This design was run with modified .lib files in place of the original ASAP7 PDK's. Gate delays, capacitances and power were changed (see the excerpt below), so these are not the results of the original ASAP7. The PDK's .lef, .gds and wire RC files are unchanged.

<file path="src/rtl/receiver_interface.sv">
// rtl/receiver_interface.sv - receive-side FIFO buffer with framing-error filter and status flags
module receiver_interface #(
  parameter int Word_Len = 8,
  parameter int Depth    = 16,
  parameter int Addr_Len = 4
) (
  input  logic                clk,
  input  logic                reset,
  input  logic [Word_Len-1:0] From_Receiver,
  input  logic                rx_valid,
  input  logic                rx_frame_err,
  input  logic                rd_en,
  input  logic                clr_ovf,
  output logic [Word_Len-1:0] rd_data,
  output logic                rd_valid,
  output logic                empty_led,
  output logic                filled_led,
  output logic                overflow,
  output logic [7:0]          err_count,
  output logic [Addr_Len:0]   level
);

  localparam logic [Addr_Len:0] LP_FULL = (Addr_Len+1)'(Depth);

  logic [Word_Len-1:0] r_mem [Depth];
  logic [Addr_Len-1:0] r_wp;
  logic [Addr_Len-1:0] r_rp;
  logic [Addr_Len:0]   r_level;
  logic                r_empty;
  logic                r_filled;
  logic [Word_Len-1:0] r_rd_data;
  logic                r_rd_valid;
  logic                r_overflow;
  logic [7:0]          r_err_count;

  logic                w_good;
  logic                w_wr;
  logic                w_drop;
  logic                w_rd;
  logic                w_err;
  logic [Addr_Len:0]   w_level_nxt;

  // Full/empty are judged on the pre-edge registered flags, so a same-edge
  // pop never makes room for a write and a write is never bypassed to a pop.
  assign w_good = rx_valid & ~rx_frame_err;
  assign w_wr   = w_good & ~r_filled;
  assign w_drop = w_good & r_filled;
  assign w_rd   = rd_en & ~r_empty;
  assign w_err  = rx_valid & rx_frame_err;

  always_comb begin
    w_level_nxt = r_level;
    case ({w_wr, w_rd})
      2'b10:   w_level_nxt = r_level + 1'b1;
      2'b01:   w_level_nxt = r_level - 1'b1;
      default: w_level_nxt = r_level;
    endcase
  end

  always_ff @(posedge clk) begin
    if (w_wr) begin
      r_mem[r_wp] <= From_Receiver;
    end
  end

  always_ff @(posedge clk or negedge reset) begin
    if (!reset) begin
      r_wp        <= '0;
      r_rp        <= '0;
      r_level     <= '0;
      r_empty     <= 1'b1;
      r_filled    <= 1'b0;
      r_rd_data   <= '0;
      r_rd_valid  <= 1'b0;
      r_overflow  <= 1'b0;
      r_err_count <= '0;
    end else begin
      if (w_wr) begin
        r_wp <= r_wp + 1'b1;
      end
      if (w_rd) begin
        r_rd_data <= r_mem[r_rp];
        r_rp      <= r_rp + 1'b1;
      end
      r_rd_valid <= w_rd;
      r_level    <= w_level_nxt;
      r_empty    <= (w_level_nxt == '0);
      r_filled   <= (w_level_nxt == LP_FULL);
      if (w_drop) begin
        r_overflow <= 1'b1;
      end else if (clr_ovf) begin
        r_overflow <= 1'b0;
      end
      if (w_err && (r_err_count != 8'hFF)) begin
        r_err_count <= r_err_count + 8'd1;
      end
    end
  end

  assign rd_data    = r_rd_data;
  assign rd_valid   = r_rd_valid;
  assign empty_led  = r_empty;
  assign filled_led = r_filled;
  assign overflow   = r_overflow;
  assign err_count  = r_err_count;
  assign level      = r_level;

endmodule
</file>
<file path="config.mk">
export PLATFORM = asap7
export DESIGN_NAME = receiver_interface
export DESIGN_NICKNAME = d
export VERILOG_FILES = /design/src/rtl/receiver_interface.sv
export SDC_FILE = /design/constraint.sdc
export NUM_CORES = 1
export LEC_CHECK = 0
export BUFFER_PORTS_ARGS = -buffer_cell BUFx2_ASAP7_75t_R
export CORE_ASPECT_RATIO = 0.5
export CORE_MARGIN = 2
export CORE_UTILIZATION = 50
export CORNER = TC
export DETAILED_ROUTE_END_ITERATION = 16
export PLACE_DENSITY = 0.8
export SYNTH_ARGS = -nofsm -noshare
export SYNTH_HDL_FRONTEND = slang
export SYNTH_SLANG_ARGS = --single-unit
export TC_NLDM_LIB_FILES = /design/modified/asap7sc7p5t_AO_RVT_TT_nldm_211120.lib /design/modified/asap7sc7p5t_INVBUF_RVT_TT_nldm_220122.lib /design/modified/asap7sc7p5t_OA_RVT_TT_nldm_211120.lib /design/modified/asap7sc7p5t_SIMPLE_RVT_TT_nldm_211120.lib /design/modified/asap7sc7p5t_SEQ_RVT_TT_nldm_220123.lib
export TNS_END_PERCENT = 10
</file>
<file path="constraint.sdc">
# times in ps, capacitances in fF
create_clock -name clk -period 580 [get_ports clk]
set_clock_uncertainty 20 [all_clocks]
set_input_delay 87 -clock clk [delete_from_list [all_inputs] [get_ports clk]]
set_output_delay 87 -clock clk [all_outputs]
set_load 10 [all_outputs]
</file>
<file path="asap7_excerpts/config.mk">
# Some lines of asap7/config.mk
# The design's config.mk overrides what is set with ?=.
export DONT_USE_CELLS          = *x1p*_ASAP7* *xp*_ASAP7*
export DONT_USE_CELLS          += SDF* ICG*
export IO_PLACER_H             ?= M4
export IO_PLACER_V             ?= M5
export PLACE_DENSITY ?= 0.60
export MIN_ROUTING_LAYER       ?= M2
export MIN_CLK_ROUTING_LAYER   ?= M4
export MAX_ROUTING_LAYER       ?= M7
</file>
<file path="asap7_excerpts/tech.lef">
# Some lines of asap7/lef/asap7_tech_1x_201209.lef
LAYER M1
  TYPE ROUTING ;
  DIRECTION VERTICAL ;
  PITCH 0.036 ;
  WIDTH 0.018 ;
END M1
LAYER M2
  TYPE ROUTING ;
  DIRECTION HORIZONTAL ;
  WIDTH 0.018 ;
  PITCH 0.045 0.036 ;
END M2
LAYER M3
  TYPE ROUTING ;
  DIRECTION VERTICAL ;
  PITCH 0.036 ;
  WIDTH 0.018 ;
END M3
LAYER M4
  TYPE ROUTING ;
  DIRECTION HORIZONTAL ;
  PITCH 0.048 ;
  WIDTH 0.024 ;
END M4
LAYER M5
  TYPE ROUTING ;
  DIRECTION VERTICAL ;
  PITCH 0.048 ;
  WIDTH 0.024 ;
END M5
LAYER M6
  TYPE ROUTING ;
  DIRECTION HORIZONTAL ;
  PITCH 0.064 ;
  WIDTH 0.032 ;
END M6
LAYER M7
  TYPE ROUTING ;
  DIRECTION VERTICAL ;
  PITCH 0.064 ;
  WIDTH 0.032 ;
  TYPE ROUTING ;
  DIRECTION VERTICAL ;
END M7
# Some lines of asap7/lef/asap7sc7p5t_28_R_1x_220121a.lef
SITE asap7sc7p5t
  CLASS CORE ;
  SIZE 0.054 BY 0.270 ;
END asap7sc7p5t
</file>
<file path="asap7_excerpts/setRC.tcl">
# Some lines of asap7/setRC.tcl
# kohm/um and fF/um, for estimates until the routed wires are extracted.
set_layer_rc -layer M2 -resistance 4.62311E-02 -capacitance 1.84542E-01
set_layer_rc -layer M3 -resistance 3.63251E-02 -capacitance 1.53955E-01
set_layer_rc -layer M4 -resistance 2.03083E-02 -capacitance 1.89434E-01
set_layer_rc -layer M5 -resistance 1.93005E-02 -capacitance 1.71593E-01
set_layer_rc -layer M6 -resistance 1.18619E-02 -capacitance 1.76146E-01
set_layer_rc -layer M7 -resistance 1.25311E-02 -capacitance 1.47030E-01
set_wire_rc -signal -resistance 3.23151E-02 -capacitance 1.73323E-01
set_wire_rc -clock -resistance 5.13971E-02 -capacitance 1.44549E-01
</file>
<file path="asap7_excerpts/modified/cells.lib">
/* modified .lib: these are not the original PDK's values */
/* Excerpt of the modified library that the flow read. It holds, for a selection of cell families,
   the type with the most instances after synthesis of run 1. It also covers part of the worst setup
   path after layout of run 1. Some of that path's arcs have their delay table, with only the index
   points near the path's slews and loads. Of an arc's conditions, only those that set its delay on
   the path are kept. Further tables are examples, with their first few index points only. All files
   have the units and conditions of the first. Everything else is left out. */
/* /design/modified/asap7sc7p5t_AO_RVT_TT_nldm_211120.lib (modified) */
library (asap7sc7p5t_AO_RVT_TT_nldm_211120) {
  delay_model : table_lookup;
  capacitive_load_unit (1,ff);
  leakage_power_unit : "1pW";
  time_unit : "1ps";
  voltage_unit : "1V";
  nom_voltage : 0.7;
  lu_table_template (delay_template_7x7_x1) {
    variable_1 : input_net_transition;
    variable_2 : total_output_net_capacitance;
  }
  power_lut_template (power_template_7x7_x1) {
    variable_1 : input_transition_time;
    variable_2 : total_output_net_capacitance;
  }
  cell (AO21x1_ASAP7_75t_R) {
    area : 0.08748;
    leakage_power () {
      value : 80.0798;
    }
    pin (Y) {
      direction : output;
      function : "(A1 * A2) + (B)";
      internal_power () {
        related_pin : "B";
        when : "(!A1 * !A2)";
        rise_power (power_template_7x7_x1) {
          index_1 ("5, 10");
          index_2 ("0.72, 1.44");
          values ( \
            "0.127351, 0.132459", \
            "0.122109, 0.126929" \
          );
        }
      }
    }
    pin (A1) {
      direction : input;
      capacitance : 0.567145;
    }
    pin (A2) {
      direction : input;
      capacitance : 0.58142;
    }
    pin (B) {
      direction : input;
      capacitance : 0.582152;
    }
  }
  cell (AO32x1_ASAP7_75t_R) {
    area : 0.11664;
    pin (Y) {
      direction : output;
      function : "(A1 * A2 * A3) + (B1 * B2)";
      timing () {
        related_pin : "B1";
        timing_sense : positive_unate;
        timing_type : combinational;
        when : "(A1 * A2 * !A3 * B2)";
        cell_fall (delay_template_7x7_x1) {
          index_1 ("10, 20, 40, 80");
          index_2 ("0.72, 1.44, 2.88");
          values ( \
            "27.1828, 30.4288, 35.6015", \
            "29.866, 33.0285, 38.2937", \
            "35.8707, 39.0204, 44.2054", \
            "45.0453, 48.3536, 53.7924" \
          );
        }
      }
    }
    pin (A1) {
      direction : input;
      capacitance : 0.512447;
    }
    pin (A2) {
      direction : input;
      capacitance : 0.425209;
    }
    pin (A3) {
      direction : input;
      capacitance : 0.474634;
    }
    pin (B1) {
      direction : input;
      capacitance : 0.451912;
    }
    pin (B2) {
      direction : input;
      capacitance : 0.409156;
    }
  }
}
/* /design/modified/asap7sc7p5t_INVBUF_RVT_TT_nldm_220122.lib (modified) */
library (asap7sc7p5t_INVBUF_RVT_TT_nldm_211120) {
  lu_table_template (delay_template_7x7_x1) {
    variable_1 : input_net_transition;
    variable_2 : total_output_net_capacitance;
  }
  cell (BUFx2_ASAP7_75t_R) {
    area : 0.0729;
    leakage_power () {
      value : 81.8556;
    }
    pin (Y) {
      direction : output;
      function : "A";
      timing () {
        related_pin : "A";
        timing_sense : positive_unate;
        timing_type : combinational;
        cell_rise (delay_template_7x7_x1) {
          index_1 ("5, 10, 20");
          index_2 ("1.44, 2.88, 5.76");
          values ( \
            "22.1094, 26.4382, 34.2385", \
            "24.4303, 28.6681, 36.6114", \
            "28.6479, 32.9143, 40.6803" \
          );
        }
      }
    }
    pin (A) {
      direction : input;
      capacitance : 0.566336;
    }
  }
  cell (INVx1_ASAP7_75t_R) {
    area : 0.04374;
    leakage_power () {
      value : 47.5777;
    }
    pin (Y) {
      direction : output;
      function : "!A";
    }
    pin (A) {
      direction : input;
      capacitance : 0.644725;
    }
  }
  cell (INVx5_ASAP7_75t_R) {
    area : 0.10206;
    pin (Y) {
      direction : output;
      function : "!A";
      timing () {
        related_pin : "A";
        timing_sense : negative_unate;
        timing_type : combinational;
        cell_fall (delay_template_7x7_x1) {
          index_1 ("80, 160");
          index_2 ("2.88, 5.76, 11.52");
          values ( \
            "16.3604, 22.3977, 31.614", \
            "21.0331, 29.4196, 41.9849" \
          );
        }
      }
    }
    pin (A) {
      direction : input;
      capacitance : 3.02379;
    }
  }
}
/* /design/modified/asap7sc7p5t_OA_RVT_TT_nldm_211120.lib (modified) */
library (asap7sc7p5t_OA_RVT_TT_nldm_211120) {
  lu_table_template (delay_template_7x7_x1) {
    variable_1 : input_net_transition;
    variable_2 : total_output_net_capacitance;
  }
  cell (OA21x2_ASAP7_75t_R) {
    area : 0.10206;
    leakage_power () {
      value : 195.604;
    }
    pin (Y) {
      direction : output;
      function : "(A1 * B) + (A2 * B)";
    }
    pin (A1) {
      direction : input;
      capacitance : 0.471481;
    }
    pin (A2) {
      direction : input;
      capacitance : 0.497157;
    }
    pin (B) {
      direction : input;
      capacitance : 0.486756;
    }
  }
  cell (OA31x2_ASAP7_75t_R) {
    area : 0.2187;
    pin (Y) {
      direction : output;
      function : "(A1 * B1) + (A2 * B1) + (A3 * B1)";
      timing () {
        related_pin : "B1";
        timing_sense : positive_unate;
        timing_type : combinational;
        when : "(A1 * !A2 * !A3)";
        cell_fall (delay_template_7x7_x1) {
          index_1 ("10, 20, 40");
          index_2 ("2.88, 5.76");
          values ( \
            "31.6419, 37.9424", \
            "35.3384, 41.6428", \
            "42.5831, 48.8782" \
          );
        }
      }
    }
    pin (A1) {
      direction : input;
      capacitance : 0.749493;
    }
    pin (A2) {
      direction : input;
      capacitance : 0.753369;
    }
    pin (A3) {
      direction : input;
      capacitance : 0.904094;
    }
    pin (B1) {
      direction : input;
      capacitance : 0.42653;
    }
  }
}
/* /design/modified/asap7sc7p5t_SIMPLE_RVT_TT_nldm_211120.lib (modified) */
library (asap7sc7p5t_SIMPLE_RVT_TT_nldm_211120) {
  lu_table_template (delay_template_7x7_x1) {
    variable_1 : input_net_transition;
    variable_2 : total_output_net_capacitance;
  }
  power_lut_template (power_template_7x7_x1) {
    variable_1 : input_transition_time;
    variable_2 : total_output_net_capacitance;
  }
  cell (AND2x2_ASAP7_75t_R) {
    area : 0.08748;
    leakage_power () {
      value : 104.85;
    }
    pin (Y) {
      direction : output;
      function : "(A * B)";
    }
    pin (A) {
      direction : input;
      capacitance : 0.405994;
    }
    pin (B) {
      direction : input;
      capacitance : 0.44211;
    }
  }
  cell (AND4x2_ASAP7_75t_R) {
    area : 0.11664;
    pin (Y) {
      direction : output;
      function : "(A * B * C * D)";
      timing () {
        related_pin : "C";
        timing_sense : positive_unate;
        timing_type : combinational;
        cell_rise (delay_template_7x7_x1) {
          index_1 ("10, 20");
          index_2 ("1.44, 2.88, 5.76");
          values ( \
            "45.5729, 51.4826, 61.0789", \
            "47.8603, 53.7831, 63.4019" \
          );
        }
      }
    }
    pin (A) {
      direction : input;
      capacitance : 0.499046;
    }
    pin (B) {
      direction : input;
      capacitance : 0.46297;
    }
    pin (C) {
      direction : input;
      capacitance : 0.460894;
    }
    pin (D) {
      direction : input;
      capacitance : 0.475285;
    }
  }
  cell (FAx1_ASAP7_75t_R) {
    area : 0.20412;
    leakage_power () {
      value : 190.97;
    }
    pin (CON) {
      direction : output;
      function : "(!A * !B) + (!A * !CI) + (!B * !CI)";
      timing () {
        related_pin : "CI";
        timing_sense : negative_unate;
        timing_type : combinational;
        when : "(!A * B)";
        cell_rise (delay_template_7x7_x1) {
          index_1 ("20, 40");
          index_2 ("2.88, 5.76");
          values ( \
            "45.2454, 70.7762", \
            "52.6447, 78.0142" \
          );
        }
      }
    }
    pin (SN) {
      direction : output;
      function : "(A * B * !CI) + (A * !B * CI) + (!A * B * CI) + (!A * !B * !CI)";
    }
    pin (A) {
      direction : input;
      capacitance : 1.51638;
    }
    pin (B) {
      direction : input;
      capacitance : 1.65727;
    }
    pin (CI) {
      direction : input;
      capacitance : 1.2404;
    }
  }
  cell (NAND2x1_ASAP7_75t_R) {
    area : 0.08748;
    leakage_power () {
      value : 78.4625;
    }
    pin (Y) {
      direction : output;
      function : "(!A) + (!B)";
    }
    pin (A) {
      direction : input;
      capacitance : 0.980281;
    }
    pin (B) {
      direction : input;
      capacitance : 0.980428;
    }
  }
  cell (NAND2x2_ASAP7_75t_R) {
    area : 0.1458;
    pin (Y) {
      direction : output;
      function : "(!A) + (!B)";
      timing () {
        related_pin : "B";
        timing_sense : negative_unate;
        timing_type : combinational;
        cell_rise (delay_template_7x7_x1) {
          index_1 ("40, 80");
          index_2 ("11.52, 23.04, 46.08");
          values ( \
            "40.7514, 62.8895, 107.072", \
            "54.3227, 77.4801, 121.405" \
          );
        }
      }
    }
    pin (A) {
      direction : input;
      capacitance : 1.90283;
    }
    pin (B) {
      direction : input;
      capacitance : 2.01912;
    }
  }
  cell (NOR2x1_ASAP7_75t_R) {
    area : 0.08748;
    leakage_power () {
      value : 82.8834;
    }
    pin (Y) {
      direction : output;
      function : "(!A * !B)";
      timing () {
        related_pin : "A";
        timing_sense : negative_unate;
        timing_type : combinational;
        cell_fall (delay_template_7x7_x1) {
          index_1 ("40, 80, 160, 320");
          index_2 ("0.72, 1.44, 2.88");
          values ( \
            "17.747, 21.5501, 27.5037", \
            "23.9967, 28.8203, 37.0424", \
            "32.4333, 39.0515, 50.2391", \
            "44.4149, 53.2837, 68.2523" \
          );
        }
      }
      internal_power () {
        related_pin : "B";
        rise_power (power_template_7x7_x1) {
          index_1 ("5, 10, 20");
          index_2 ("0.72, 1.44");
          values ( \
            "0.182465, 0.186041", \
            "0.17668, 0.182182", \
            "0.172708, 0.17564" \
          );
        }
      }
    }
    pin (A) {
      direction : input;
      capacitance : 0.931265;
    }
    pin (B) {
      direction : input;
      capacitance : 0.945977;
    }
  }
  cell (OR4x1_ASAP7_75t_R) {
    area : 0.10206;
    leakage_power () {
      value : 64.8436;
    }
    pin (Y) {
      direction : output;
      function : "(A) + (B) + (C) + (D)";
      timing () {
        related_pin : "A";
        timing_sense : positive_unate;
        timing_type : combinational;
        cell_rise (delay_template_7x7_x1) {
          index_1 ("5, 10, 20");
          index_2 ("0.72, 1.44");
          values ( \
            "14.9811, 18.384", \
            "16.8625, 20.2493", \
            "20.098, 23.4868" \
          );
        }
      }
    }
    pin (A) {
      direction : input;
      capacitance : 0.643869;
    }
    pin (B) {
      direction : input;
      capacitance : 0.596003;
    }
    pin (C) {
      direction : input;
      capacitance : 0.591599;
    }
    pin (D) {
      direction : input;
      capacitance : 0.612611;
    }
  }
  cell (TIEHIx1_ASAP7_75t_R) {
    area : 0.04374;
    leakage_power () {
      value : 0.78915;
    }
    pin (H) {
      direction : output;
      function : "1";
    }
  }
  cell (XNOR2x1_ASAP7_75t_R) {
    area : 0.17496;
    pin (Y) {
      direction : output;
      function : "(A * B) + (!A * !B)";
      timing () {
        related_pin : "B";
        timing_sense : positive_unate;
        timing_type : combinational;
        when : "A";
        cell_fall (delay_template_7x7_x1) {
          index_1 ("10, 20, 40");
          index_2 ("1.44, 2.88, 5.76");
          values ( \
            "22.2447, 26.8373, 35.5234", \
            "25.8742, 30.4544, 39.15", \
            "31.8941, 36.5683, 45.2618" \
          );
        }
      }
    }
    pin (A) {
      direction : input;
      capacitance : 1.10928;
    }
    pin (B) {
      direction : input;
      capacitance : 1.10694;
    }
  }
  cell (XNOR2x2_ASAP7_75t_R) {
    area : 0.16038;
    leakage_power () {
      value : 141.922;
    }
    pin (Y) {
      direction : output;
      function : "(A * B) + (!A * !B)";
    }
    pin (A) {
      direction : input;
      capacitance : 0.710038;
    }
    pin (B) {
      direction : input;
      capacitance : 0.686454;
    }
  }
}
/* /design/modified/asap7sc7p5t_SEQ_RVT_TT_nldm_220123.lib (modified) */
library (asap7sc7p5t_SEQ_RVT_TT_nldm_220123) {
  lu_table_template (delay_template_7x7) {
    variable_1 : input_net_transition;
    variable_2 : total_output_net_capacitance;
  }
  power_lut_template (passive_power_template_7x1) {
    variable_1 : input_transition_time;
  }
  cell (DFFASRHQNx1_ASAP7_75t_R) {
    area : 0.37908;
    pin (QN) {
      direction : output;
      function : "IQN";
      timing () {
        related_pin : "CLK";
        timing_sense : non_unate;
        timing_type : rising_edge;
        cell_fall (delay_template_7x7) {
          index_1 ("10, 20, 40");
          index_2 ("2.88, 5.76, 11.52");
          values ( \
            "74.461, 88.9645, 112.314", \
            "78.0907, 92.5967, 115.948", \
            "84.2118, 98.7222, 122.09" \
          );
        }
      }
    }
    pin (CLK) {
      direction : input;
      capacitance : 0.467528;
    }
    pin (D) {
      direction : input;
      capacitance : 0.567296;
    }
    pin (RESETN) {
      direction : input;
      capacitance : 0.747188;
    }
    pin (SETN) {
      direction : input;
      capacitance : 1.09024;
    }
    ff (IQN,IQNN) {
      clear : "!SETN";
      clocked_on : "CLK";
      next_state : "!D";
      preset : "!RESETN";
    }
  }
  cell (DFFHQNx1_ASAP7_75t_R) {
    area : 0.2916;
    leakage_power () {
      value : 225.142;
    }
    pin (QN) {
      direction : output;
      function : "IQN";
    }
    pin (CLK) {
      direction : input;
      capacitance : 0.479483;
      internal_power () {
        when : "(!D * !QN)";
        fall_power (passive_power_template_7x1) {
          index_1 ("5, 10, 20");
          values ( \
            "0.556622, 0.553293, 0.547571" \
          );
        }
      }
    }
    pin (D) {
      direction : input;
      capacitance : 0.56441;
    }
    ff (IQN,IQNN) {
      clocked_on : "CLK";
      next_state : "!D";
    }
  }
}
</file>
The following results are with the modified .lib, not the original.
# Word level (Yosys, flattened, before mapping)
# Memories as Yosys holds them, arrays and structs flattened. A register that Yosys moved wholly into a read port is not among the register bits.
# Index checks and enable logic that the tools add are counted.
[op_classes] reduce_logical=4 eq_ne=4 bitwise=8 addsub=5 mux=5
[op_table] cell="5-bit case mux with 2 select lines" count=1
[op_table] cell="4-bit by 1-bit adder with 4-bit output, second input constant" count=2
[op_table] cell="8-bit by 1-bit adder with 8-bit output, second input constant" count=1
[op_table] cell="8-bit != test, second input constant" count=1
[op_table] cell="5-bit by 1-bit adder with 5-bit output, second input constant" count=1
[op_table] cell="1-bit AND" count=5
[op_table] cell="5-bit equality test, second input constant" count=1
[op_table] cell="5-bit zero test" count=1
[op_table] cell="5-bit by 1-bit subtractor with 5-bit output, second input constant" count=1
[op_table] cell="1-bit two-way mux" count=4
[op_table] cell="1-bit inverter" count=3
[op_table] cell="2-bit by 1-bit equality test with 1-bit output, second input constant" count=1
[op_table] cell="2-bit equality test, second input constant" count=1
[op_table] cell="2-bit nonzero test" count=1
[op_table] cell="1-bit logical AND" count=1
[op_table] cell="1-bit zero test" count=1
[totals] ff_bits=25 ram_bits=128 memories=1 elab_cells=35
[memory_table] memory="r_mem" words=16 width=8 rd=1 rd_ports_with_merged_regs=1 write_ports=1 line="25" text="logic [Word_Len-1:0] r_mem [Depth];"

# Depth between registers and ports, before layout
# Gate-level depths: netlist of run 1.
[depth] depth_word=6 depth_mapped=10 depth_no_buf=9

# Worst setup path after synthesis of run 1
# Ideal clock, no wire load.
[synth_timing] path_type="flip-flop to flip-flop" from="register r_filled, in the netlist filled_led" to="register r_filled, in the netlist filled_led" setup_ps=26.9 period_less_slack_ps=418.6 t_arrival_ps=371.7 path_stages_with_launch=10 setup_slack_ps=161.4 path_cell_list="DFFASRHQNx1 INVx2 OA31x2 BUFx6f FAx1 AND2x2 AO32x1 XNOR2x1 INVx3 AND4x2"
[synth_between] elab_chain_len=5
[synth_rtl] item="from (decl)" line="30" text="logic r_filled;"
[synth_rtl] item="from (signal assigned)" line="88" text="r_filled <= (w_level_nxt == LP_FULL);"
[synth_rtl] item="1-bit inverter *" line="46" text="assign w_wr = w_good & ~r_filled;"
[synth_rtl] item="1-bit AND *" line="46"
[synth_rtl] item="2-bit by 1-bit equality test with 1-bit output / 2-bit equality test (equally long branches)" line="53" text="case ({w_wr, w_rd})"
[synth_rtl] item="5-bit case mux with 2 select lines *" line="53"
[synth_rtl] item="net w_level_nxt[4]" line="41" text="logic [Addr_Len:0] w_level_nxt;"
[synth_rtl] item="5-bit equality test *" line="88"
# The timed path passes the listed nets; every way through them passes the cells marked *.
# A chain may end at the register's enable or synchronous reset.

# Worst setup path after layout of run 1
[layout_timing] from="register r_empty, in the netlist empty_led" to="register r_filled, in the netlist filled_led"
[layout_between] elab_chain_len=5
[layout_rtl] item="from (decl)" line="29" text="logic r_empty;"
[layout_rtl] item="from (signal assigned)" line="87" text="r_empty <= (w_level_nxt == '0);"
[layout_rtl] item="1-bit inverter *" line="48" text="assign w_rd = rd_en & ~r_empty;"
[layout_rtl] item="1-bit AND *" line="48"
[layout_rtl] item="net w_rd" line="39" text="logic w_rd;"
[layout_rtl] item="2-bit by 1-bit equality test with 1-bit output / 2-bit equality test (equally long branches)" line="53"
[layout_rtl] item="5-bit case mux with 2 select lines *" line="53"
[layout_rtl] item="net w_level_nxt[4]" line="41"
[layout_rtl] item="5-bit equality test *" line="88"
# Marks and branches as above.

# The excerpt's cells in the synthesized netlist of run 1
[synth_cells_by_type] cell_type="DFFHQNx1" count=128 total_area_um2=37.325
[synth_cells_by_type] cell_type="AO21x1" count=122 total_area_um2=10.673
[synth_cells_by_type] cell_type="NOR2x1" count=110 total_area_um2=9.623
[synth_cells_by_type] cell_type="AND2x2" count=69 total_area_um2=6.036
[synth_cells_by_type] cell_type="INVx1" count=43 total_area_um2=1.881
[synth_cells_by_type] cell_type="DFFASRHQNx1" count=33 total_area_um2=12.510
[synth_cells_by_type] cell_type="NAND2x1" count=33 total_area_um2=2.887
[synth_cells_by_type] cell_type="BUFx2" count=32 total_area_um2=2.333
[synth_cells_by_type] cell_type="OA21x2" count=29 total_area_um2=2.960
[synth_cells_by_type] cell_type="XNOR2x2" count=12 total_area_um2=1.925
[synth_cells_by_type] cell_type="AO32x1" count=6 total_area_um2=0.700
[synth_cells_by_type] cell_type="OR4x1" count=4 total_area_um2=0.408
[synth_cells_by_type] cell_type="OA31x2" count=1 total_area_um2=0.219
[synth_cells_by_type] cell_type="FAx1" count=1 total_area_um2=0.204
[synth_cells_by_type] cell_type="XNOR2x1" count=1 total_area_um2=0.175
[synth_cells_by_type] cell_type="NAND2x2" count=1 total_area_um2=0.146
[synth_cells_by_type] cell_type="AND4x2" count=1 total_area_um2=0.117
[synth_cells_by_type] cell_type="INVx5" count=1 total_area_um2=0.102
[synth_cells_by_type] cell_type="TIEHIx1" count=1 total_area_um2=0.044
[synth_cells_by_type] cell_type="types not in the excerpt (22)" count=155 total_area_um2=18.969
[synth_cells_by_type] cell_type="total" count=783 total_area_um2=109.233

# Worst setup path after layout of run 1, arc by arc
# Loads are pin plus wire capacitance. Wire resistance can move a delay away from a plain table lookup.
[layout_path_start] path_type="flip-flop to flip-flop" launch_clk_at_ps=115.5
[layout_path_arcs] cell_type="DFFASRHQNx1" pins="CLK -> QN" edges="rise -> fall" input_wire_delay_ps=0.0 in_slew_ps=21.2 load_fF=3.90 arc_delay_ps=83.3 t_out_ps=198.8
[layout_path_arcs] cell_type="NAND2x2" pins="B -> Y" edges="fall -> rise" input_wire_delay_ps=0.7 in_slew_ps=50.4 load_fF=16.97 arc_delay_ps=52.6 t_out_ps=252.0
[layout_path_arcs] cell_type="INVx5" pins="A -> Y" edges="rise -> fall" input_wire_delay_ps=2.3 in_slew_ps=86.3 load_fF=4.29 arc_delay_ps=19.6 t_out_ps=274.0
[layout_path_arcs] cell_type="OA31x2" pins="B1 -> Y" edges="fall -> fall" input_wire_delay_ps=0.3 in_slew_ps=24.5 load_fF=4.71 arc_delay_ps=40.8 t_out_ps=315.0
[layout_path_arcs] cell_type="FAx1" pins="CI -> CON" edges="fall -> rise" input_wire_delay_ps=0.4 in_slew_ps=25.1 load_fF=2.99 arc_delay_ps=48.0 t_out_ps=363.5
[layout_path_arcs] cell_type="NOR2x1" pins="A -> Y" edges="rise -> fall" input_wire_delay_ps=0.2 in_slew_ps=80.1 load_fF=0.57 arc_delay_ps=23.0 t_out_ps=386.7
[layout_path_arcs] cell_type="AO32x1" pins="B1 -> Y" edges="fall -> fall" input_wire_delay_ps=0.0 in_slew_ps=22.5 load_fF=1.35 arc_delay_ps=33.3 t_out_ps=420.1
[layout_path_arcs] cell_type="XNOR2x1" pins="B -> Y" edges="fall -> fall" input_wire_delay_ps=0.2 in_slew_ps=14.8 load_fF=2.65 arc_delay_ps=27.7 t_out_ps=448.0
[layout_path_arcs] cell_type="INVx3" pins="A -> Y" edges="fall -> rise" input_wire_delay_ps=0.2 in_slew_ps=24.2 load_fF=1.17 arc_delay_ps=10.6 t_out_ps=458.8
[layout_path_arcs] cell_type="AND4x2" pins="C -> Y" edges="rise -> rise" input_wire_delay_ps=0.1 in_slew_ps=11.2 load_fF=0.72 arc_delay_ps=42.9 t_out_ps=501.8
[layout_capture] t_arrival_ps=501.8 required_time_ps=653.5 setup_slack_ps=151.7

The following results are with the modified .lib, not the original.
==> out/summary.txt, run 1 <==
max_cap viols = 0
most common cell in the synthesized netlist = DFFHQNx1
Max-slew headroom = 0.161
PD cells = 15400 mW/mm2
Async SR Flop Fraction = 0.205
Reg clk slew, reported paths = 22 ps
Startpoint Class = flip-flop
Die Span Y = 14.5 um
Synth warnings = 1
status = finished, final reports clean
Initial Utilization = 0.511
cell taking the most area after synthesis = DFFHQNx1
# IOs = 39
CP startpoint = empty_led
root buf cell = BUFx4
Worst-Skew Late Latency = 121 ps
IO buf count = 38
Pleak = 75.1 nW
max frequency = 2.34 GHz
gpl congestion = 0.568
library cells used by synthesis = 41
crit end category = flip-flop
Die W = 24.9 um
GRT Total Usage = 0.0692
CTS tree = done
final non-filler cell total = 916
Detailed Place HPWL = 1.32 mm
Worst-Margin Slew = 268 ps
Top Family by Delay on Critical Path = simple AND/OR/NAND/NOR gates
first-pass GRT wire length = 3.24 mm
Synth Flop Type = DFFHQNx1
H-tree depth = 4
unrepaired setup endpoints after global routing = no
Critical Path Fanout Max = 18
Final period util = 0.738
CTS buffer count = 17
drt total wl = 2.05 mm
clk buf depth = 2
Crit-path slowest cell = DFFASRHQNx1
top cell type's share of synthesized area = 0.342
drt drc = 0
VDD IR-drop max = 4190 uV
DP Cell Count = 873
Area Growth Syn to Fin = 7.11%
cell count after synthesis = 783
Req. time, crit path = 654 ps
synthesized area per cell = 0.140 um2
drt wl/cell = 2.23 um
Overflow after GRT = 0
worst-path cell chain = NAND2x2 -> INVx5 -> OA31x2 -> FAx1 -> NOR2x1 -> AO32x1 -> XNOR2x1 -> INVx3 -> AND4x2
final setup violation count = 0
# diodes = 0
Seq/Total Area, Yosys = 0.456
layout cell share with drive strength beyond 1 = 0.273
WS Path Type = reg2reg
fillers = 1002
max-slew violations = 0
Via-to-Cell Ratio = 7.70
Hold Crit Class = in2async
ranking of synthesized cells by area = DFFHQNx1, DFFASRHQNx1, AO21x1, NOR2x1, AOI21x1
Setup TNS Final = 0 ps
Crit path buffers/inverters = 2
core area = 214 um2
slowest stage delay, CP = 83 ps
CTS sink cnt = 161
number of synthesized register bits = 161
Synth top cells by count = DFFHQNx1, AO21x1, NOR2x1, AND2x2, AOI21x1
largest net degree at the start of global routing = 71
Via Count = 7055
drt pass-1 iters = 3
Final min period = 428 ps
total power = 0.00181 W
row count = 38
Final Hold Fails = 0
ANT nets after route = 0
Post-CTS Setup Inserts = 0
die footprint = 360 um2
Mapped Area = 109 um2
number of global-route vias before repair = 6293
RR Startpoint = empty_led
Iteration-0 DRC Markers = 174
crit path DAT = 502 ps
Layout Nets = 842
-- worst reg2reg max path, stage delays in order, from the launching register on --
cell         delay (ps)
DFFASRHQNx1          83
NAND2x2              53
INVx5                22
OA31x2               41
FAx1                 48
NOR2x1               23
AO32x1               33
XNOR2x1              28
INVx3                11
AND4x2               43
-- where the power goes --
group | leakage, nW | switching, W | internal (W)
sequential | 34.3 | 0.000130 | 0.000599
clock | 5.06 | 0.000134 | 0.000183
combinational | 35.7 | 0.000394 | 0.000367
total | 75.1 | 0.000658 | 0.00115
-- area by class of cell --
cell class / count / area (um2) / share of cell area
Timing Repair Buffer: 50 / 3.66 / 0.0313
Tie cell: 33 / 1.44 / 0.0123
Inverter: 49 / 2.30 / 0.0197
Clock inverter: 7 / 1.11 / 0.00947
Tap cell: 76 / 2.22 / 0.0189
Clock buffer: 25 / 4.83 / 0.0412
Multi-Input combinational cell: 515 / 51.6 / 0.441
Sequential cell: 161 / 49.8 / 0.426
-- sequential cells by signal (all words and copies together) (netlist names) --
| signal | count |
|---|---|
| empty_led | 1 |
| err_count | 8 |
| filled_led | 1 |
| level | 5 |
| overflow | 1 |
| r_mem | 128 |
| r_rp | 4 |
| r_wp | 4 |
| rd_data | 8 |
| rd_valid | 1 |
-- cell families after synthesis --
| kind of cell | Yosys count | synth area share |
|---|---|---|
| other | 1 | 0.000400 |
| XOR/XNOR | 13 | 0.0192 |
| adder cells (fa/ha/maj) | 1 | 0.00187 |
| flip-flops | 161 | 0.456 |
| AO/OA/AOI/OAI | 250 | 0.244 |
| buffers and inverters | 106 | 0.0709 |
| AND/OR/NAND/NOR | 251 | 0.207 |
-- per-stage QoR --
stage | utilization | setup WS, ps | hold slack, ps | cell area, um2
after floorplan | - | 161 | 38.2 | 111
after global placement | 0.516 | 140 | 42.3 | 110
after detailed placement | 0.516 | 131 | 44.9 | 110
after CTS | 0.545 | 155 | 0.512 | 117
after global routing | 0.547 | 139 | 0.286 | 117
final | 0.547 | 152 | 1.92 | 117
-- metal layers --
| layer | global-route usage | wire length [um] | vias up |
|---|---|---|---|
| M1 | - | - | 2697 |
| M2 | 0.166 | 817 | 3897 |
| M3 | 0.134 | 958 | 404 |
| M4 | 0.0199 | 214 | 57 |
| M5 | 0.0179 | 55 | 0 |
| M6 | 0 | 0 | 0 |
| M7 | 0 | 0 | - |
-- what timing repair did --
item,CTS,global route
hold buffers,6,5
gates resized for setup,0,0
endpoints found under the hold margin,34,32
-- final timing paths --
check                                    end  slack, ps  cells past startpoint
worst min register to register  err_count[0]         45                      1
worst max register to register    filled_led        152                      9
worst min-delay path              rd_data[0]          2                      2
min in group clk                 r_mem[3][1]          3                      2
worst max-delay path              filled_led        152                      9
max in group asynchronous          empty_led        432                      2
-- cells in the final DEF, fill, tap and decap left out, types with 2 or more instances in the layout --
cell type	synthesis	layout
OA21x2	29	29
INVx5	1	3
AND2x2	69	69
AOI211x1	5	5
AO32x1	6	6
OR3x1	2	2
AND4x1	7	7
OR5x1	2	2
OA211x2	5	5
OA222x2	16	16
OR2x2	3	3
OAI21x1	2	2
AND5x1	4	4
AOI21x1	55	55
TIEHIx1	1	33
DFFASRHQNx1	33	33
OR4x1	4	4
NOR2x1	110	110
AO21x2	2	2
INVx3	1	4
AND3x1	13	13
XNOR2x2	12	12
INVx1	43	43
NAND2x1	33	33
AO221x1	5	5
BUFx2	32	51
DFFHQNx1	128	128
BUFx10	0	20
AO21x1	122	122
INVx2	4	3
Note: power is estimated with default switching activity, not from simulation.
==> run 2: changes to the inputs <==
--- a/config.mk
+++ b/config.mk
@@ -11,7 +11,7 @@
 export CORE_UTILIZATION = 50
 export CORNER = TC
 export DETAILED_ROUTE_END_ITERATION = 16
-export PLACE_DENSITY = 0.8
+export PLACE_DENSITY = 0.83
 export SYNTH_ARGS = -nofsm -noshare
 export SYNTH_HDL_FRONTEND = slang
 export SYNTH_SLANG_ARGS = --single-unit
==> constraint.sdc (replaced) <==
# times in ps, capacitances in fF
create_clock -name clk -period 370 [get_ports clk]
set_clock_uncertainty 20 [all_clocks]
set_input_delay 55.5 -clock clk [delete_from_list [all_inputs] [get_ports clk]]
set_output_delay 55.5 -clock clk [all_outputs]
set_load 10 [all_outputs]
The following results are with the modified .lib, not the original.
==> out/summary.txt, run 2 (synthesis results as in run 1) <==
# IOs = 39 (unchanged)
Initial Utilization = 0.511 (unchanged)
drt wl/cell = 2.22 um (-0.62%)
Reg2Reg Depth = 9 (unchanged)
unrepaired setup endpoints after global routing = yes
max reg flops = 128 (unchanged)
Worst-Skew Late Latency = 118 ps (-3 ps)
Layout Nets = 895 (+6.3%)
row count = 38 (unchanged)
Overflow after GRT = 0 (unchanged)
Pleak = 79.6 nW (+6.0%)
hold path start = From_Receiver[3]
Die Span Y = 14.5 um (unchanged)
Critical Path Fanout Max = 4 (-14)
RR Startpoint = empty_led
PD cells = 23300 mW/mm2 (+51%)
slowest stage delay, CP = 82 ps (-2 ps)
max_cap viols = 0 (unchanged)
gpl congestion = 0.578 (+1.6%)
layout cell share with drive strength beyond 1 = 0.318 (+0.0454)
most frequent cells in the layout = DFFHQNx1, AO21x1, NOR2x1, BUFx2, AND2x2
pre-CTS setup slack = -8.47 ps (-140 ps)
drt total wl = 2.15 mm (+5.1%)
Req. time, crit path = 444 ps (-210 ps)
H-tree depth = 4 (unchanged)
DP Cell Count = 894 (+2.4%)
fillers = 946 (-5.6%)
Area Growth Syn to Fin = 12.1%
final setup violation count = 1 (+1)
Iteration-0 DRC Markers = 172 (-1.1%)
crit end category = flip-flop
Final min period = 370 ps (-58.1 ps)
drt pass-1 iters = 4 (+1)
Biggest register = r_mem
CTS sink cnt = 161 (unchanged)
Reg2Reg Setup Slack = -0.2 ps (-152 ps)
final non-filler cell total = 969 (+5.8%)
number of global-route vias before repair = 6627 (+5.3%)
Detailed Place HPWL = 1.38 mm (+4.3%)
# diodes = 0 (unchanged)
largest net degree at the start of global routing = 51 (-28%)
CTS buffer count = 17 (unchanged)
fin area = 122 um2 (+4.7%)
first-pass GRT wire length = 3.40 mm (+5.0%)
Startpoint Class = flip-flop
worst-path cell chain = NAND2x2 -> INVx5 -> OA31x2 -> FAx1 -> AND2x2 -> AO32x1 -> XNOR2x1 -> INVx3 -> AND4x2
Reg clk slew, reported paths = 25 ps (+3 ps)
Via Count = 7362 (+4.4%)
VDD IR-drop max = 6990 uV (+67%)
Hold Crit Class = in2reg
Max-slew headroom = 0.399 (+0.238)
status = complete, but fails checks
Worst-Margin Slew = 192 ps (-76.1 ps)
most common cell after layout, fill and taps aside = DFFHQNx1
Crit-path slowest cell = DFFASRHQNx1
capturing point of the worst reg2reg path = filled_led
violated checks = setup timing
clk buf depth = 2 (unchanged)
IO buf count = 38 (unchanged)
Worst Setup Slack, final = -0.152 ps (-152 ps)
root buf cell = BUFx4
hold endpoint = r_mem[12][3]
Area after DPL = 113 um2 (+2.5%)
die footprint = 360 um2 (unchanged)
core area = 214 um2 (unchanged)
Final period util = 1.00 (+0.262)
crit path DAT = 444 ps (-58 ps)
Setup TNS Final = -0.152 ps (-0.152 ps)
ANT nets after route = 0 (unchanged)
Worst Hold Path Cells = 4
Die W = 24.9 um (unchanged)
drt drc = 0 (unchanged)
max frequency = 2.70 GHz (+16%)
max-slew violations = 0 (unchanged)
WS Path Type = reg2reg
CTS tree = done
GRT Total Usage = 0.0723 (+0.00315)
Final Hold Fails = 0 (unchanged)
Via-to-Cell Ratio = 7.60 (-1.4%)
run 2: layout make-up:
type | count | area, um2 | area share
timing repair buffer | 103 | 8.73 | 0.0713
inverter | 49 | 2.35 | 0.0192
multi-input combinational | 515 | 51.6 | 0.421
tie | 33 | 1.44 | 0.0118
tap | 76 | 2.22 | 0.0181
clock buffer | 18 | 3.57 | 0.0292
clock inverter | 14 | 2.70 | 0.0220
sequential | 161 | 49.8 | 0.407
run 2: worst max path at each step:
stage	startpoint	endpoint	slack, ps	depth (start not counted)
3_5_place_dp	rd_en	empty_led	-8	9
6_report	empty_led	filled_led	-0.2	9
5_1_grt	empty_led	filled_led	-8	9
2_1_floorplan	filled_led	filled_led	-32	9
4_1_cts	empty_led	filled_led	1	9
3_3_place_gp	empty_led	empty_led	-2	8
run 2: repair_timing:
action / in CTS / in global routing
setup buffers: 1 / 0
endpoints found under the hold margin: 168 / 0
hold buffers: 42 / 0
resized for setup: 0 / 1
pin swaps: 4 / 1
endpoints found under the setup margin: 2 / 3
gates cloned: 0 / 0
run 2: routing by layer:
layer  GRT usage  wire (um)
M2         0.174        772
M6             0          0
M5        0.0176         46
M7             0          0
M4        0.0195        308
M3         0.141       1020
run 2: critical path: cells and delay by family, from the launching register on:
family                   cells  cell delay, ps
AND/OR/NAND/NOR              3             108
flip-flops                   1              82
AO/OA/AOI/OAI                2              54
adder cells (fa/ha/maj)      1              46
buffers and inverters        2              20
XOR/XNOR                     1              17
run 2: report_power, final:
part / internal [W] / switching [W]
combinational: 0.000611 / 0.000640
clock: 0.000232 / 0.000229
sequential: 0.000939 / 0.000198
total: 0.00178 / 0.00107
run 2: through the flow:
step                      total power, W   util  hold slack (ps)
final                            0.00285  0.573             6.66
after global routing             0.00293  0.573             4.96
after CTS                        0.00284  0.573             3.01
after detailed placement         0.00239  0.528             44.0
after global placement           0.00237  0.528             42.7
after floorplan                  0.00222      -             6.70
==> run 3: changes to the inputs <==
--- a/config.mk
+++ b/config.mk
@@ -7,7 +7,7 @@
 export LEC_CHECK = 0
 export BUFFER_PORTS_ARGS = -buffer_cell BUFx2_ASAP7_75t_R
 export CORE_ASPECT_RATIO = 0.5
-export CORE_MARGIN = 2
+export CORE_MARGIN = 1
 export CORE_UTILIZATION = 50
 export CORNER = TC
 export DETAILED_ROUTE_END_ITERATION = 16
==> constraint.sdc (replaced) <==
# times in ps, capacitances in fF
create_clock -name clk -period 320 [get_ports clk]
set_clock_uncertainty 20 [all_clocks]
set_input_delay 64 -clock clk [delete_from_list [all_inputs] [get_ports clk]]
set_output_delay 64 -clock clk [all_outputs]
set_load 10 [all_outputs]
The following results are with the modified .lib, not the original.
==> out/summary.txt, run 3 (synthesis results as in run 1) <==
status = complete, but fails checks
violated checks = setup timing
Final min period = 366 ps (-3.67 ps)
Req. time, crit path = 399 ps (-44 ps)
Detailed Place HPWL = 1.42 mm (+2.6%)
Critical Path Fanout Max = 4 (unchanged)
CTS sink cnt = 161 (unchanged)
Iteration-0 DRC Markers = 126 (-27%)
slowest stage delay, CP = 78 ps (-4 ps)
layout cell share with drive strength beyond 1 = 0.370 (+0.0515)
drt pass-1 iters = 6 (+2)
Initial Utilization = 0.511 (unchanged)
IO buf count = 38 (unchanged)
Crit path buffers/inverters = 2 (unchanged)
DP Cell Count = 915 (+2.3%)
max frequency = 2.73 GHz (+1.0%)
CTS tree = done
final setup violation count = 108 (+107)
most frequent cells in the layout = DFFHQNx1, AO21x1, NOR2x1, AND2x2, AOI21x1
worst-path cell chain = NAND2x2 -> INVx5 -> OA31x2 -> FAx1 -> AND2x2 -> AO32x1 -> XNOR2x1 -> INVx3 -> AND4x2
root buf cell = BUFx4
VDD IR-drop max = 9980 uV (+43%)
pre-CTS setup slack = -54.4 ps (-46.0 ps)
drt drc = 0 (unchanged)
Hold Crit Class = in2reg
drt wl/cell = 2.28 um (+2.7%)
Reg clk slew, reported paths = 22 ps (-3 ps)
Worst Setup Slack, final = -46.5 ps (-46.3 ps)
CTS buffer count = 17 (unchanged)
gpl congestion = 0.615 (+6.4%)
ANT nets after route = 0 (unchanged)
Crit-path slowest cell = DFFASRHQNx1
capturing point of the worst reg2reg path = filled_led
row count = 38 (unchanged)
core area = 214 um2 (unchanged)
crit end category = flip-flop
total power = 0.00357 W (+25%)
number of global-route vias before repair = 6849 (+3.3%)
GRT Total Usage = 0.0959 (+0.0236)
drt total wl = 2.27 mm (+5.5%)
H-tree depth = 4 (unchanged)
Layout Nets = 922 (+3.0%)
max-slew violations = 0 (unchanged)
fillers = 900 (-4.9%)
Biggest register = r_mem
Worst Hold Path Cells = 3 (-1)
Pleak = 87.9 nW (+10%)
most common cell after layout, fill and taps aside = DFFHQNx1
final non-filler cell total = 996 (+2.8%)
crit path DAT = 446 ps (+2 ps)
Via Count = 7556 (+2.6%)
Final period util = 1.15 (+0.145)
Area Growth Syn to Fin = 18.2%
Area after DPL = 115 um2 (+1.8%)
RR Startpoint = empty_led
Overflow after GRT = 0 (unchanged)
WS Path Type = reg2reg
Worst-Skew Late Latency = 118 ps (about the same)
Final Hold Fails = 0 (unchanged)
largest net degree at the start of global routing = 44 (-14%)
Reg2Reg Depth = 9 (unchanged)
max_cap viols = 0 (unchanged)
Startpoint Class = flip-flop
unrepaired setup endpoints after global routing = yes
hold endpoint = r_mem[4][4]
Register Area = 49.8 um2 (unchanged)
fin area = 129 um2 (+5.4%)
footprint of the multi-input gates = 52.8 um2 (+2.2%)
die footprint = 285 um2 (-21%)
Die W = 22.9 um (-8.0%)
PD cells = 27600 mW/mm2 (+19%)
# diodes = 0 (unchanged)
Via-to-Cell Ratio = 7.59 (-0.15%)
first-pass GRT wire length = 3.48 mm (+2.3%)
Top Family by Delay on Critical Path = simple AND/OR/NAND/NOR gates
Worst-Margin Slew = 129 ps (-63.6 ps)
Reg2Reg Setup Slack = -46 ps (-46 ps)
Max-slew headroom = 0.598 (+0.199)
Die Span Y = 12.5 um (-14%)
# IOs = 39 (unchanged)
hold path start = From_Receiver[4]
Setup TNS Final = -1406 ps (-1405 ps)
max reg flops = 128 (unchanged)
clk buf depth = 2 (unchanged)
[run 3: layout make-up]
type | instances | area share
Multi-Input combinational cell | 515 | 0.409
Timing Repair Buffer | 130 | 0.116
Tap cell | 76 | 0.0172
Inverter | 49 | 0.0206
Clock buffer | 22 | 0.0325
Sequential cell | 161 | 0.386
Tie cell | 33 | 0.0112
Clock inverter | 10 | 0.00858
[run 3: repair_timing]
item                                   CTS  global route
hold buffers                            20             0
setup buffers                           11            15
endpoints found under the hold margin  147             0
resized for setup                       98            36
gates cloned                             0             4
setup endpoints to repair              111           155
pin swaps                                5            14
[run 3: worst max-delay path by stage]
stage / startpoint / endpoint / slack (ps) / cells after the start
6_report: empty_led / filled_led / -46 / 9
5_1_grt: empty_led / filled_led / -50 / 9
4_1_cts: empty_led / empty_led / -40 / 8
3_5_place_dp: rd_en / empty_led / -54 / 9
3_3_place_gp: rd_en / empty_led / -49 / 9
2_1_floorplan: filled_led / filled_led / -82 / 9
[run 3: power by group]
| part | internal [W] | switching, W |
|---|---|---|
| sequential | 0.00109 | 0.000221 |
| clock | 0.000294 | 0.000244 |
| combinational | 0.000897 | 0.000824 |
[run 3: metrics by stage]
stage          hold slack (ps)   util
5_1_grt                   3.97  0.604
6_report                  6.49  0.604
3_5_place_dp              45.2  0.538
4_1_cts                   3.76  0.588
2_1_floorplan             15.2      -
3_3_place_gp              42.6  0.538
[run 3: layer usage]
metal	wire length, um	GRT usage	part of all wire
M7	0	0	0
M6	0	0	0
M5	60	0.0256	0.026
M4	275	0.0262	0.12
M3	1130	0.197	0.50
M2	805	0.219	0.35
[run 3: worst reg2reg max path, stage by stage (launching register included)]
cell         delay (ps)
DFFASRHQNx1          78
NAND2x2              29
INVx5                11
OA31x2               31
FAx1                 49
AND2x2               38
AO32x1               24
XNOR2x1              16
INVx3                12
AND4x2               42
